## src/rtl/interrupt_controller_pkg.sv

```systemverilog
// Shared types and helpers for the 8259A-style interrupt controller blocks.
// Contents: acknowledge-sequence state enum, captured-config struct, default
//   CALL opcode, and the vector byte builder used by the INTA# driver.
package interrupt_controller_pkg;

  typedef enum logic [2:0] {
    IDLE   = 3'd0,
    PULSE1 = 3'd1,
    WAIT2  = 3'd2,
    PULSE2 = 3'd3,
    WAIT3  = 3'd4,
    PULSE3 = 3'd5
  } ack_state_t;

  // Configuration frozen at the first INTA# fall of a sequence.
  typedef struct packed {
    logic       mode;   // 1 = 8086, 0 = 8080
    logic       adi;    // 1 = interval 4, 0 = interval 8
    logic [2:0] a7_5;
    logic [7:0] icw2;
    logic       dve;    // 0 = a cascaded slave supplies vector bytes
  } ack_cfg_t;

  localparam logic [7:0] CALL_OPCODE_DEFAULT = 8'hCD;

  // pulse is 1..3; any pulse that carries no byte returns 8'h00.
  function automatic logic [7:0] build_vector(input logic       mode,
                                              input logic       adi,
                                              input logic [2:0] a7_5,
                                              input logic [7:0] icw2,
                                              input logic [2:0] level,
                                              input logic [1:0] pulse);
    logic [7:0] v;
    v = 8'h00;
    if (mode) begin
      if (pulse == 2'd2) v = {icw2[7:3], level};
    end else begin
      case (pulse)
        2'd1:    v = CALL_OPCODE_DEFAULT;
        2'd2:    v = adi ? {a7_5, level, 2'b00} : {a7_5[2:1], level, 3'b000};
        2'd3:    v = icw2;
        default: v = 8'h00;
      endcase
    end
    return v;
  endfunction

endpackage

```

## src/rtl/inta_edge_detector.sv

```systemverilog
// INTA# edge detector with suppression of a false edge right after reset.
// Ports: clock, reset_n, interrupt_acknowledge_n in; fall, rise (combinational,
//   valid in the cycle the edge is sampled) out.
module inta_edge_detector (
  input  logic clock,
  input  logic reset_n,
  input  logic interrupt_acknowledge_n,
  output logic fall,
  output logic rise
);

  logic inta_d;
  logic armed;  // low only during the first cycle after reset release

  always_ff @(posedge clock or negedge reset_n) begin
    if (!reset_n) begin
      inta_d <= 1'b1;
      armed  <= 1'b0;
    end else begin
      inta_d <= interrupt_acknowledge_n;
      armed  <= 1'b1;
    end
  end

  // In the first cycle out of reset inta_d is just loaded, not compared, so an
  // INTA# already low at release is not mistaken for a fall.
  assign fall = armed &  inta_d & ~interrupt_acknowledge_n;
  assign rise = armed & ~inta_d &  interrupt_acknowledge_n;

endmodule

```

## src/rtl/interrupt_acknowledge_vector_driver.sv

```systemverilog
// Drives the vector bytes onto the data bus during 8080 (3-pulse) or 8086
//   (2-pulse) INTA# sequences, and tells the in-service logic when to latch.
// Ports: clock/reset_n, INTA#, ICW config, resolver level, cascade enable in;
//   latch_in_service, data_bus_out(+enable), end_of_acknowledge_sequence out.
module interrupt_acknowledge_vector_driver
  import interrupt_controller_pkg::*;
#(
  parameter logic [7:0] CALL_OPCODE = CALL_OPCODE_DEFAULT
) (
  input  logic       clock,
  input  logic       reset_n,
  input  logic       interrupt_acknowledge_n,
  input  logic       initialization_write,
  input  logic       u8086_or_mcs80_config,
  input  logic       call_address_interval_4_or_8_config,
  input  logic [2:0] interrupt_vector_address,
  input  logic [7:0] interrupt_vector_address_high,
  input  logic [2:0] acknowledge_level,
  input  logic       drive_vector_enable,
  output logic       latch_in_service,
  output logic [7:0] data_bus_out,
  output logic       data_bus_out_enable,
  output logic       end_of_acknowledge_sequence
);

  logic fall;
  logic rise;

  inta_edge_detector u_edge (
    .clock                  (clock),
    .reset_n                (reset_n),
    .interrupt_acknowledge_n(interrupt_acknowledge_n),
    .fall                   (fall),
    .rise                   (rise)
  );

  ack_state_t state, state_n;
  ack_cfg_t   cfg_q, cfg_n;
  logic [2:0] level_q, level_n;
  logic       latch_n, end_n, en_n;
  logic [1:0] pulse_n;
  logic [7:0] byte_n, dat_n;

  always_comb begin
    state_n = state;
    cfg_n   = cfg_q;
    level_n = level_q;
    latch_n = 1'b0;
    end_n   = 1'b0;
    if (initialization_write) begin
      state_n = IDLE;  // abort wins over any edge this cycle, no end pulse
    end else begin
      case (state)
        IDLE: if (fall) begin
          state_n = PULSE1;
          latch_n = 1'b1;
          level_n = acknowledge_level;
          cfg_n   = '{mode: u8086_or_mcs80_config,
                      adi:  call_address_interval_4_or_8_config,
                      a7_5: interrupt_vector_address,
                      icw2: interrupt_vector_address_high,
                      dve:  drive_vector_enable};
        end
        PULSE1: if (rise) state_n = WAIT2;
        WAIT2:  if (fall) state_n = PULSE2;
        PULSE2: if (rise) begin
          if (cfg_q.mode) begin
            state_n = IDLE;
            end_n   = 1'b1;
          end else begin
            state_n = WAIT3;
          end
        end
        WAIT3:  if (fall) state_n = PULSE3;
        PULSE3: if (rise) begin
          state_n = IDLE;
          end_n   = 1'b1;
        end
        default: state_n = IDLE;
      endcase
    end

    case (state_n)
      PULSE1:  pulse_n = 2'd1;
      PULSE2:  pulse_n = 2'd2;
      PULSE3:  pulse_n = 2'd3;
      default: pulse_n = 2'd0;
    endcase

    // 8086 pulse 1 carries nothing; the 8080 CALL byte is always ours to
    // drive, every other byte only when no slave owns the vector.
    en_n = (pulse_n != 2'd0) && !(cfg_n.mode && pulse_n == 2'd1) &&
           (cfg_n.dve || (!cfg_n.mode && pulse_n == 2'd1));
    byte_n = (!cfg_n.mode && pulse_n == 2'd1) ? CALL_OPCODE :
             build_vector(cfg_n.mode, cfg_n.adi, cfg_n.a7_5, cfg_n.icw2,
                          level_n, pulse_n);
    dat_n = en_n ? byte_n : 8'h00;
  end

  always_ff @(posedge clock or negedge reset_n) begin
    if (!reset_n) begin
      state                       <= IDLE;
      cfg_q                       <= '0;
      level_q                     <= 3'd0;
      latch_in_service            <= 1'b0;
      data_bus_out                <= 8'h00;
      data_bus_out_enable         <= 1'b0;
      end_of_acknowledge_sequence <= 1'b0;
    end else begin
      state                       <= state_n;
      cfg_q                       <= cfg_n;
      level_q                     <= level_n;
      latch_in_service            <= latch_n;
      data_bus_out                <= dat_n;
      data_bus_out_enable         <= en_n;
      end_of_acknowledge_sequence <= end_n;
    end
  end

endmodule

```

## config.mk

```make
export PLATFORM = asap7
export DESIGN_NAME = interrupt_acknowledge_vector_driver
export DESIGN_NICKNAME = d
export VERILOG_FILES = /design/src/rtl/interrupt_controller_pkg.sv /design/src/rtl/inta_edge_detector.sv /design/src/rtl/interrupt_acknowledge_vector_driver.sv
export SDC_FILE = /design/constraint.sdc
export NUM_CORES = 1
export LEC_CHECK = 0
export BUFFER_PORTS_ARGS = -buffer_cell BUFx4_ASAP7_75t_R
export CAP_MARGIN = 20
export CORE_ASPECT_RATIO = 1.25
export CORE_MARGIN = 0.5
export CORE_UTILIZATION = 40
export CORNER = BC
export DETAILED_ROUTE_END_ITERATION = 6
export SKIP_CTS_REPAIR_TIMING = 1
export SYNTH_ARGS = -nofsm -noshare
export SYNTH_HDL_FRONTEND = slang
export SYNTH_SLANG_ARGS = --single-unit
```

## constraint.sdc

```tcl
# times in ps, capacitances in fF
create_clock -name clock -period 266 [get_ports clock]
set_input_delay 39.9 -clock clock [delete_from_list [all_inputs] [get_ports clock]]
set_output_delay 39.9 -clock clock [all_outputs]
set_load 5 [all_outputs]
```

======== Word level (Yosys, flattened, before mapping) ========
Index checks and enable logic that the tools add are counted.
storage, ports and cells
  flip-flop bits (word level) ............. 33
  input bits .............................. 21
  output and inout port bits .............. 11
  logic and storage cells ................. 69
operators by class
  equality and inequality tests ........... 11
  mux-type cells .......................... 30
  bitwise gates (word level) .............. 6
  reduce and logical (&&, ||, !) cells .... 9
operator list
  cell                  count
  $mux W14              3
  $mux W3               11
  $mux W8               4
  $pmux W8 S3           1
  $pmux W3 S6           1
  $eq A3 B2 Y1 const B  3
  $eq A3 B3 Y1 const B  3
  $mux W1               7
  $eq A3 B1 Y1 const B  2
  $mux W6               1
  $pmux W2 S3           1
  $and A1 B1 Y1         4
  $eq A2 B2 Y1 const B  2
  $logic_and A1 B1 Y1   4
  $logic_not A3 Y1      1
  $eq A2 B1 Y1 const B  1
  $logic_not A1 Y1      2
  $not A1 Y1            2
  $pmux W1 S2           1
  $reduce_bool A2 Y1    1
  $logic_or A1 B1 Y1    1

======== Longest topological paths before layout ========
Gate-level depths: netlist of run 1.
  word-level depth ........................ 14
  depth in mapped cells ................... 10
  gate-level depth less buffers ........... 8

======== Hierarchy ========
From an unflattened synthesis of run 1, not the netlist that was laid out.
second synthesis, totals
  cell total of the unflattened synthesis .. 164
  area, all modules ....................... 24.815 um^2
modules (own cells, without submodules)
  module                               times used  cells an instance  area each (um^2)  sequential area each (um^2)
  interrupt_acknowledge_vector_driver  1           157                23.736            11.751
  inta_edge_detector                   1           7                  1.079             0.758

======== Worst setup path after synthesis of run 1 ========
Ideal clock, no wire load.
  kind .................................... reg-to-reg
  start ................................... register u_edge.armed
  end ..................................... register data_bus_out[5]
  library setup time ...................... 16.1 ps
  data arrival time ....................... 208.4 ps
  data required time ...................... 249.9 ps
  path slack .............................. 41.5 ps
  stages on the path, launching flop included .. 9
  buffers on the path ..................... 1
  period minus slack after synthesis ...... 224.5 ps
  cell sequence ........................... DFFASRHQNx1 OR3x2 OR4x1 INVx1 BUFx6f NAND2x1 OA211x2 OR3x1 AOI221x1
on the way
  cells in the longest elaborated chain, start to end .. 13
  elaborated cells on any way between the ends .. 39
  those cells by class .................... 6 x eq/ne; 21 x mux; 4 x bitwise; 8 x reduce/logical
ends and longest elaborated chain
  item                                                  line                                        source
  start, declared                                       inta_edge_detector.sv:13                    logic armed;
  start signal, assigned                                inta_edge_detector.sv:18                    armed <= 1'b0;
  start signal, assigned                                inta_edge_detector.sv:21                    armed <= 1'b1;
  branches (longest 12 deep; another with $pmux W8 S3)  --
  $mux W8 (*)                                           interrupt_acknowledge_vector_driver.sv:97   dat_n = en_n ? byte_n : 8'h00;
  named net dat_n[5]                                    interrupt_acknowledge_vector_driver.sv:42   logic [7:0] byte_n, dat_n;
  end signal, assigned                                  interrupt_acknowledge_vector_driver.sv:114  data_bus_out <= dat_n;
  end, declared                                         interrupt_acknowledge_vector_driver.sv:21   output logic [7:0] data_bus_out,
Mark *: on every way through the listed nets, which the timed path passes.

======== Worst setup path in the final report of run 1 ========
  start ................................... register u_edge.armed
  end ..................................... register data_bus_out[1]
The elaborated chain is that of the path after synthesis.

==> results of run 1 <==
per-layer routing:
metal | up-vias | global-route usage
M7 | - | 0
M6 | 0 | 0
M5 | 0 | 0.0201
M4 | 17 | 0.0230
M3 | 71 | 0.170
M2 | 1007 | 0.153
M1 | 727 | -
cells by family (layout without fill, tap and decap cells):
logic type,after synthesis,after routing
AO/OA/AOI/OAI,44,44
XOR/XNOR,1,1
buffers and inverters,45,80
flip-flops,33,33
other,1,34
AND/OR/NAND/NOR,61,61
power by group through the flow:
stage | Sequential, W | Clock, W | Combinational, W
3_5_place_dp | 0.000188 | 0 | 0.000111
3_3_place_gp | 0.000189 | 0 | 0.000111
5_1_grt | 0.000185 | 0.000153 | 0.000117
4_1_cts | 0.000184 | 0.000150 | 0.000112
6_report | 0.000184 | 0.000146 | 0.000111
2_1_floorplan | 0.000187 | 0 | 0.0000947
state kept, by name, summed over array words and instances, names as in the netlist:
register / cells
data_bus_out_enable: 1
level_q: 3
u_edge.inta_d: 1
data_bus_out: 8
u_edge.armed: 1
cfg_q: 14
latch_in_service: 1
end_of_acknowledge_sequence: 1
state: 3
layout by cell type, fill, tap and decap left out, types with 2 or more instances in the layout:
master	count
AOI21x1	2
NOR2x1	4
DFFASRHQNx1	33
BUFx3	6
AOI22x1	2
AND2x2	4
BUFx2	5
AOI221x1	8
OR3x2	2
OAI21x1	6
OA21x2	12
BUFx8	2
NAND2x1	21
AND3x1	3
BUFx4	31
OR4x1	2
OR5x1	7
NAND3x1	3
AO21x1	9
AND5x1	4
INVx1	31
OR3x1	6
AO21x2	2
TIEHIx1	34
OA22x2	2
worst paths after layout:
kind,from,end,cells after the start
hold reg to reg,cfg_q[9]$_DFF_PN0_,cfg_q[9]$_DFF_PN0_,1
max in group asynchronous,reset_n,u_edge.inta_d$_DFF_PN1_,1
hold / removal,interrupt_acknowledge_n,u_edge.inta_d$_DFF_PN1_,1
setup / recovery,u_edge.armed$_DFF_PN0_,data_bus_out[1]$_DFF_PN0_,7
min in group asynchronous,reset_n,cfg_q[0]$_DFF_PN0_,1
setup reg to reg,u_edge.armed$_DFF_PN0_,data_bus_out[1]$_DFF_PN0_,7
area by class of cell:
type / count / area share
Sequential cell: 33 / 0.367
Multi-Input combinational cell: 106 / 0.347
Timing Repair Buffer: 37 / 0.108
Tap cell: 66 / 0.0565
Inverter: 35 / 0.0493
Tie cell: 34 / 0.0437
Clock buffer: 8 / 0.0278
stage by stage:
stage | setup WS [ps] | cell area, sq um | cells | hold slack (ps) | utilization
2_1_floorplan | 41.5 | 28.5 | 218 | 14.1 | -
3_3_place_gp | 16.4 | 33.1 | 311 | 37.5 | 0.510
3_5_place_dp | 15.6 | 33.1 | 311 | 37.6 | 0.510
4_1_cts | 18.7 | 34.0 | 319 | 5.21 | 0.524
5_1_grt | 12.7 | 34.0 | 319 | 2.99 | 0.524
6_report | 18.5 | 34.0 | 319 | 6.11 | 0.524
==> flow_summary.json, run 1 <==
{
  "outcome": "completed",
  "post_synth_instance_area_sq_um": 27.0,
  "critical-path-top-delay-family": "simple AND/OR/NAND/NOR gates",
  "seq_power_share": 0.417,
  "routed-wl-m3_um": 260,
  "area_delta_synth_final_pct": 25.9,
  "finalWirelength_um": 478,
  "register_area_share_after_synthesis": 0.463,
  "highest-signal-layer": "M5",
  "hold_class": "input port to register",
  "post-synth-top-area-fraction": 0.463,
  "clkSlewWorstSetupHoldPaths_ps": 22,
  "ff_latch_area_sq_um": 12.5,
  "gr-usage-all-layers": 0.0757,
  "synth_seq_cells": 33,
  "share_comb_of_total_power": 0.252,
  "die_area_sq_um": 85.1,
  "final.fill_count": 363,
  "io_buffers": 31,
  "fmax_mhz": 4040,
  "synth_comb_area_leader": "simple AND/OR/NAND/NOR gates",
  "timing.critical_path.from_type": "register",
  "first_iter_violations": 23,
  "insertedDiodeCount": 0,
  "synth_compound_gate_area_share": 0.203,
  "synthCells": 185,
  "global_route_wire_length_before_repair_um": 786,
  "timing.final.hold_violations": 0,
  "fin_tns_setup_ps": 0,
  "maximum_number_of_pins_on_one_net_before_global_route_repair": 34,
  "finalPower_w": 0.000441,
  "max-slew-margin-rel": 0.797,
  "drt-m2-wl_um": 183,
  "drt_pre_antenna_iters": 2,
  "timing_max_transition_violations_final": 0,
  "drt_via_density": 5.71,
  "worstSetupEndpointType": "register",
  "critical_path.slowest_cell": "DFFASRHQNx1",
  "dr_drc_count": 0,
  "routed_wire_length_per_instance_um": 1.50,
  "timing.critical_path.cells": "OR3x2 -> OR4x1 -> BUFx3 -> AO21x2 -> AND2x2 -> NAND3x1 -> AOI221x1",
  "die_x_um": 8.35,
  "post-synth-top-count-cell": "DFFASRHQNx1",
  "ant_nets": 0,
  "period_share": 0.930,
  "cts_buffers": 5,
  "core_area_sq_um": 65.0,
  "layout_cell_share_with_drive_strength_beyond_1": 0.300,
  "power.switching_fraction": 0.312,
  "multiInputGateArea_sq_um": 11.8,
  "setup-violations-final": 0,
  "synthSimpleGateAreaFrac": 0.228,
  "worst-slew-pin-transition_ps": 65.0,
  "critical_path.max_stage_delay_ps": 52,
  "timing.critical_path.required_ps": 297,
  "leakagePower_nw": 16.7,
  "htree_levels": 2,
  "fin_worst_skew_ps": 2.87,
  "initial_standard_cell_utilization_of_the_core": 0.416,
  "post_synth.cell_area_avg_sq_um": 0.146,
  "sw_power_w": 0.000138,
  "floorplan.die.height_um": 10.2,
  "regToRegSetupSlack_ps": 19,
  "cp_max_fo": 19,
  "yosys-top-cells-area": "DFFASRHQNx1, NAND2x1, AOI221x1",
  "synth_fa_ha_area_frac": 0,
  "critical_path.n_buffers_inverters": 1,
  "setup_repair_after_global_routing_missed_its_margin": "no",
  "final_net_count": 273,
  "power.clock.fraction": 0.331,
  "powerDensity_nw_per_um2": 13000,
  "clk_root_buffer_cell": "BUFx2",
  "place_congestion": 0.496,
  "max-cap-violations": 0,
  "p_int_w": 0.000303,
  "place.detailed.hpwl_um": 388,
  "total_of_warnings_raised_by_yosys": 1,
  "cts_tree": "done",
  "total_length_of_routed_m4_wires_um": 24,
  "clk_latency_ps": 37,
  "ys_types": 35,
  "async_flop_share": 1.00,
  "route.vias.total": 1822,
  "synth_flop_cell": "DFFASRHQNx1",
  "crit_arrival_ps": 278,
  "clockBufferDepth": 2,
  "worstSetupPathType": "register to register",
  "vias_in_the_first_global_route": 1740,
  "library_cell_occupying_the_most_area_in_the_post_synthesis_netlist": "DFFASRHQNx1",
  "numClockSinks": 33,
  "vdd.ir_drop.worst_mv": 2.92,
  "pin_count": 32,
  "synth_commonest_cells": "DFFASRHQNx1, INVx1, NAND2x1",
  "rows": 33,
  "synthXorXnorAreaFrac": 0.00593,
  "globalRoute.totalOverflow": 0,
  "post_route_minimum_period_ps": 247
}
Note: power is estimated with default switching activity, not from simulation.
==> run 2: changes to the inputs <==
MAX_ROUTING_LAYER = M5   (was unset)
==> flow_summary.json, run 2 (same netlist as run 1, synthesis figures left out) <==
{
  "fmax_mhz": 4040,
  "fin_worst_skew_ps": 3.08,
  "outcome": "completed",
  "worst-slew-pin-transition_ps": 65.0,
  "vdd.ir_drop.worst_mv": 2.47,
  "timing.critical_path.cells": "OR3x2 -> OR4x1 -> BUFx3 -> AO21x2 -> AND2x2 -> NAND3x1 -> AOI221x1",
  "numClockSinks": 33,
  "clk_root_buffer_cell": "BUFx2",
  "place_congestion": 0.514,
  "drt_via_density": 5.63,
  "pin_count": 32,
  "largest_register_ffs": 14,
  "hold_class": "input port to register",
  "timing_max_transition_violations_final": 0,
  "fin_tns_setup_ps": 0,
  "insertedDiodeCount": 0,
  "cts_tree": "done",
  "r2r-end": "data_bus_out[1]$_DFF_PN0_",
  "gr-usage-all-layers": 0.101,
  "max-slew-margin-rel": 0.797,
  "io_buffers": 31,
  "layout.cells.most_common_list": "TIEHIx1, DFFASRHQNx1, INVx1, BUFx4, NAND2x1",
  "ant_nets": 0,
  "floorplan.die.height_um": 10.2,
  "clockBufferDepth": 2,
  "global_route_wire_length_before_repair_um": 804,
  "final_net_count": 273,
  "timing.critical_path.required_ps": 296,
  "setup_repair_after_global_routing_missed_its_margin": "no",
  "place_inst": 311,
  "top_register": "cfg_q",
  "timing.final.hold_violations": 0,
  "max-cap-violations": 0,
  "worstSetupPathType": "register to register",
  "post_route_minimum_period_ps": 248,
  "vias_in_the_first_global_route": 1743,
  "detailed_place.area_sq_um": 33.1,
  "non_filler_instance_count_after_layout": 319,
  "timing.reg2reg.worst_path_depth": 7,
  "critical_path.max_stage_delay_ps": 51,
  "layout_cell_share_with_drive_strength_beyond_1": 0.300,
  "die_area_sq_um": 85.1,
  "globalRoute.totalOverflow": 0,
  "drt_pre_antenna_iters": 4,
  "cts_buffers": 5,
  "powerDensity_nw_per_um2": 11700,
  "leakagePower_nw": 16.3,
  "cp_max_fo": 19,
  "route.vias.total": 1797,
  "clkSlewWorstSetupHoldPaths_ps": 22,
  "timing.critical_path.from_type": "register",
  "routed_wire_length_per_instance_um": 1.49,
  "finalWirelength_um": 474,
  "regToRegSetupSlack_ps": 18,
  "first_iter_violations": 36,
  "hold_ws_ps": 6.08,
  "maximum_number_of_pins_on_one_net_before_global_route_repair": 34,
  "layout.cells.most_common": "TIEHIx1",
  "ff_latch_area_sq_um": 12.5,
  "worstHoldStart": "interrupt_acknowledge_n",
  "finalPower_w": 0.000394,
  "clk_latency_ps": 37,
  "period_share": 0.931,
  "min_path_cells": 1,
  "place.detailed.hpwl_um": 382,
  "setup-violations-final": 0,
  "critical_path.slowest_cell": "DFFASRHQNx1",
  "core_area_sq_um": 65.0,
  "htree_levels": 2,
  "worstSetupEndpointType": "register",
  "die_x_um": 8.35,
  "multiInputGateArea_sq_um": 11.8,
  "initial_standard_cell_utilization_of_the_core": 0.416,
  "final.fill_count": 356,
  "crit-reg2reg-launch": "u_edge.armed$_DFF_PN0_",
  "crit_arrival_ps": 278,
  "reg_top3": "cfg_q: 14 flops, data_bus_out: 8 flops",
  "rows": 33,
  "dr_drc_count": 0,
  "postLayoutCellArea_sq_um": 33.7,
  "area_delta_synth_final_pct": 24.6,
  "holdPathEnd": "u_edge.inta_d$_DFF_PN1_"
}
## run 2: cell types whose count changed in the layout (fill, tap and decap cells not counted)
cell and delta:
BUFx8 -2, BUFx2 +3, BUFx12 -1
## run 2: worst max path at each step
| stage | start | to | slack, ps |
|---|---|---|---|
| after CTS | u_edge.armed$_DFF_PN0_ | data_bus_out[1]$_DFF_PN0_ | 18 |
| after floorplan | u_edge.armed$_DFF_PN0_ | data_bus_out[5]$_DFF_PN0_ | 41 |
| after detailed placement | interrupt_acknowledge_n | data_bus_out[3]$_DFF_PN0_ | 15 |
| after global placement | interrupt_acknowledge_n | data_bus_out[1]$_DFF_PN0_ | 16 |
| after global routing | u_edge.armed$_DFF_PN0_ | data_bus_out[4]$_DFF_PN0_ | 12 |
| final | u_edge.armed$_DFF_PN0_ | data_bus_out[1]$_DFF_PN0_ | 18 |
## run 2: per-stage QoR
| stage | util | worst slack, ps |
|---|---|---|
| 6_report | 0.519 | 18.2 |
| 3_5_place_dp | 0.510 | 15.0 |
| 5_1_grt | 0.519 | 12.4 |
| 4_1_cts | 0.519 | 18.2 |
| 3_3_place_gp | 0.510 | 16.3 |
| 2_1_floorplan | - | 41.5 |
## run 2: critical path: cells and delay by family (launching register included)
family | cells | cell delay (ps)
AO/OA/AOI/OAI | 2 | 45
buffers and inverters | 1 | 27
flip-flops | 1 | 51
AND/OR/NAND/NOR | 4 | 113
## run 2: report_power, final
group / total, W / internal (W) / leakage (nW) / switching [W]
Sequential: 0.000184 / 0.000172 / 3.73 / 0.0000118
Clock: 0.0000990 / 0.0000396 / 0.348 / 0.0000594
Combinational: 0.000111 / 0.0000470 / 12.2 / 0.0000640
Total: 0.000394 / 0.000259 / 16.3 / 0.000135
## run 2: metal layers
layer	up-vias	wire length, um	global-route usage
M7	-	0	-
M5	0	14	0.0232
M4	20	25	0.0220
M2	980	181	0.162
M1	727	-	-
M6	0	0	-
M3	70	253	0.167
## run 2: cell type report
| type | instances | area share |
|---|---|---|
| clock buffer | 8 | 0.0173 |
| inverter | 35 | 0.0498 |
| multi-input combinational | 106 | 0.351 |
| sequential | 33 | 0.371 |
| tap | 66 | 0.0571 |
| tie | 34 | 0.0442 |
| timing repair buffer | 37 | 0.110 |
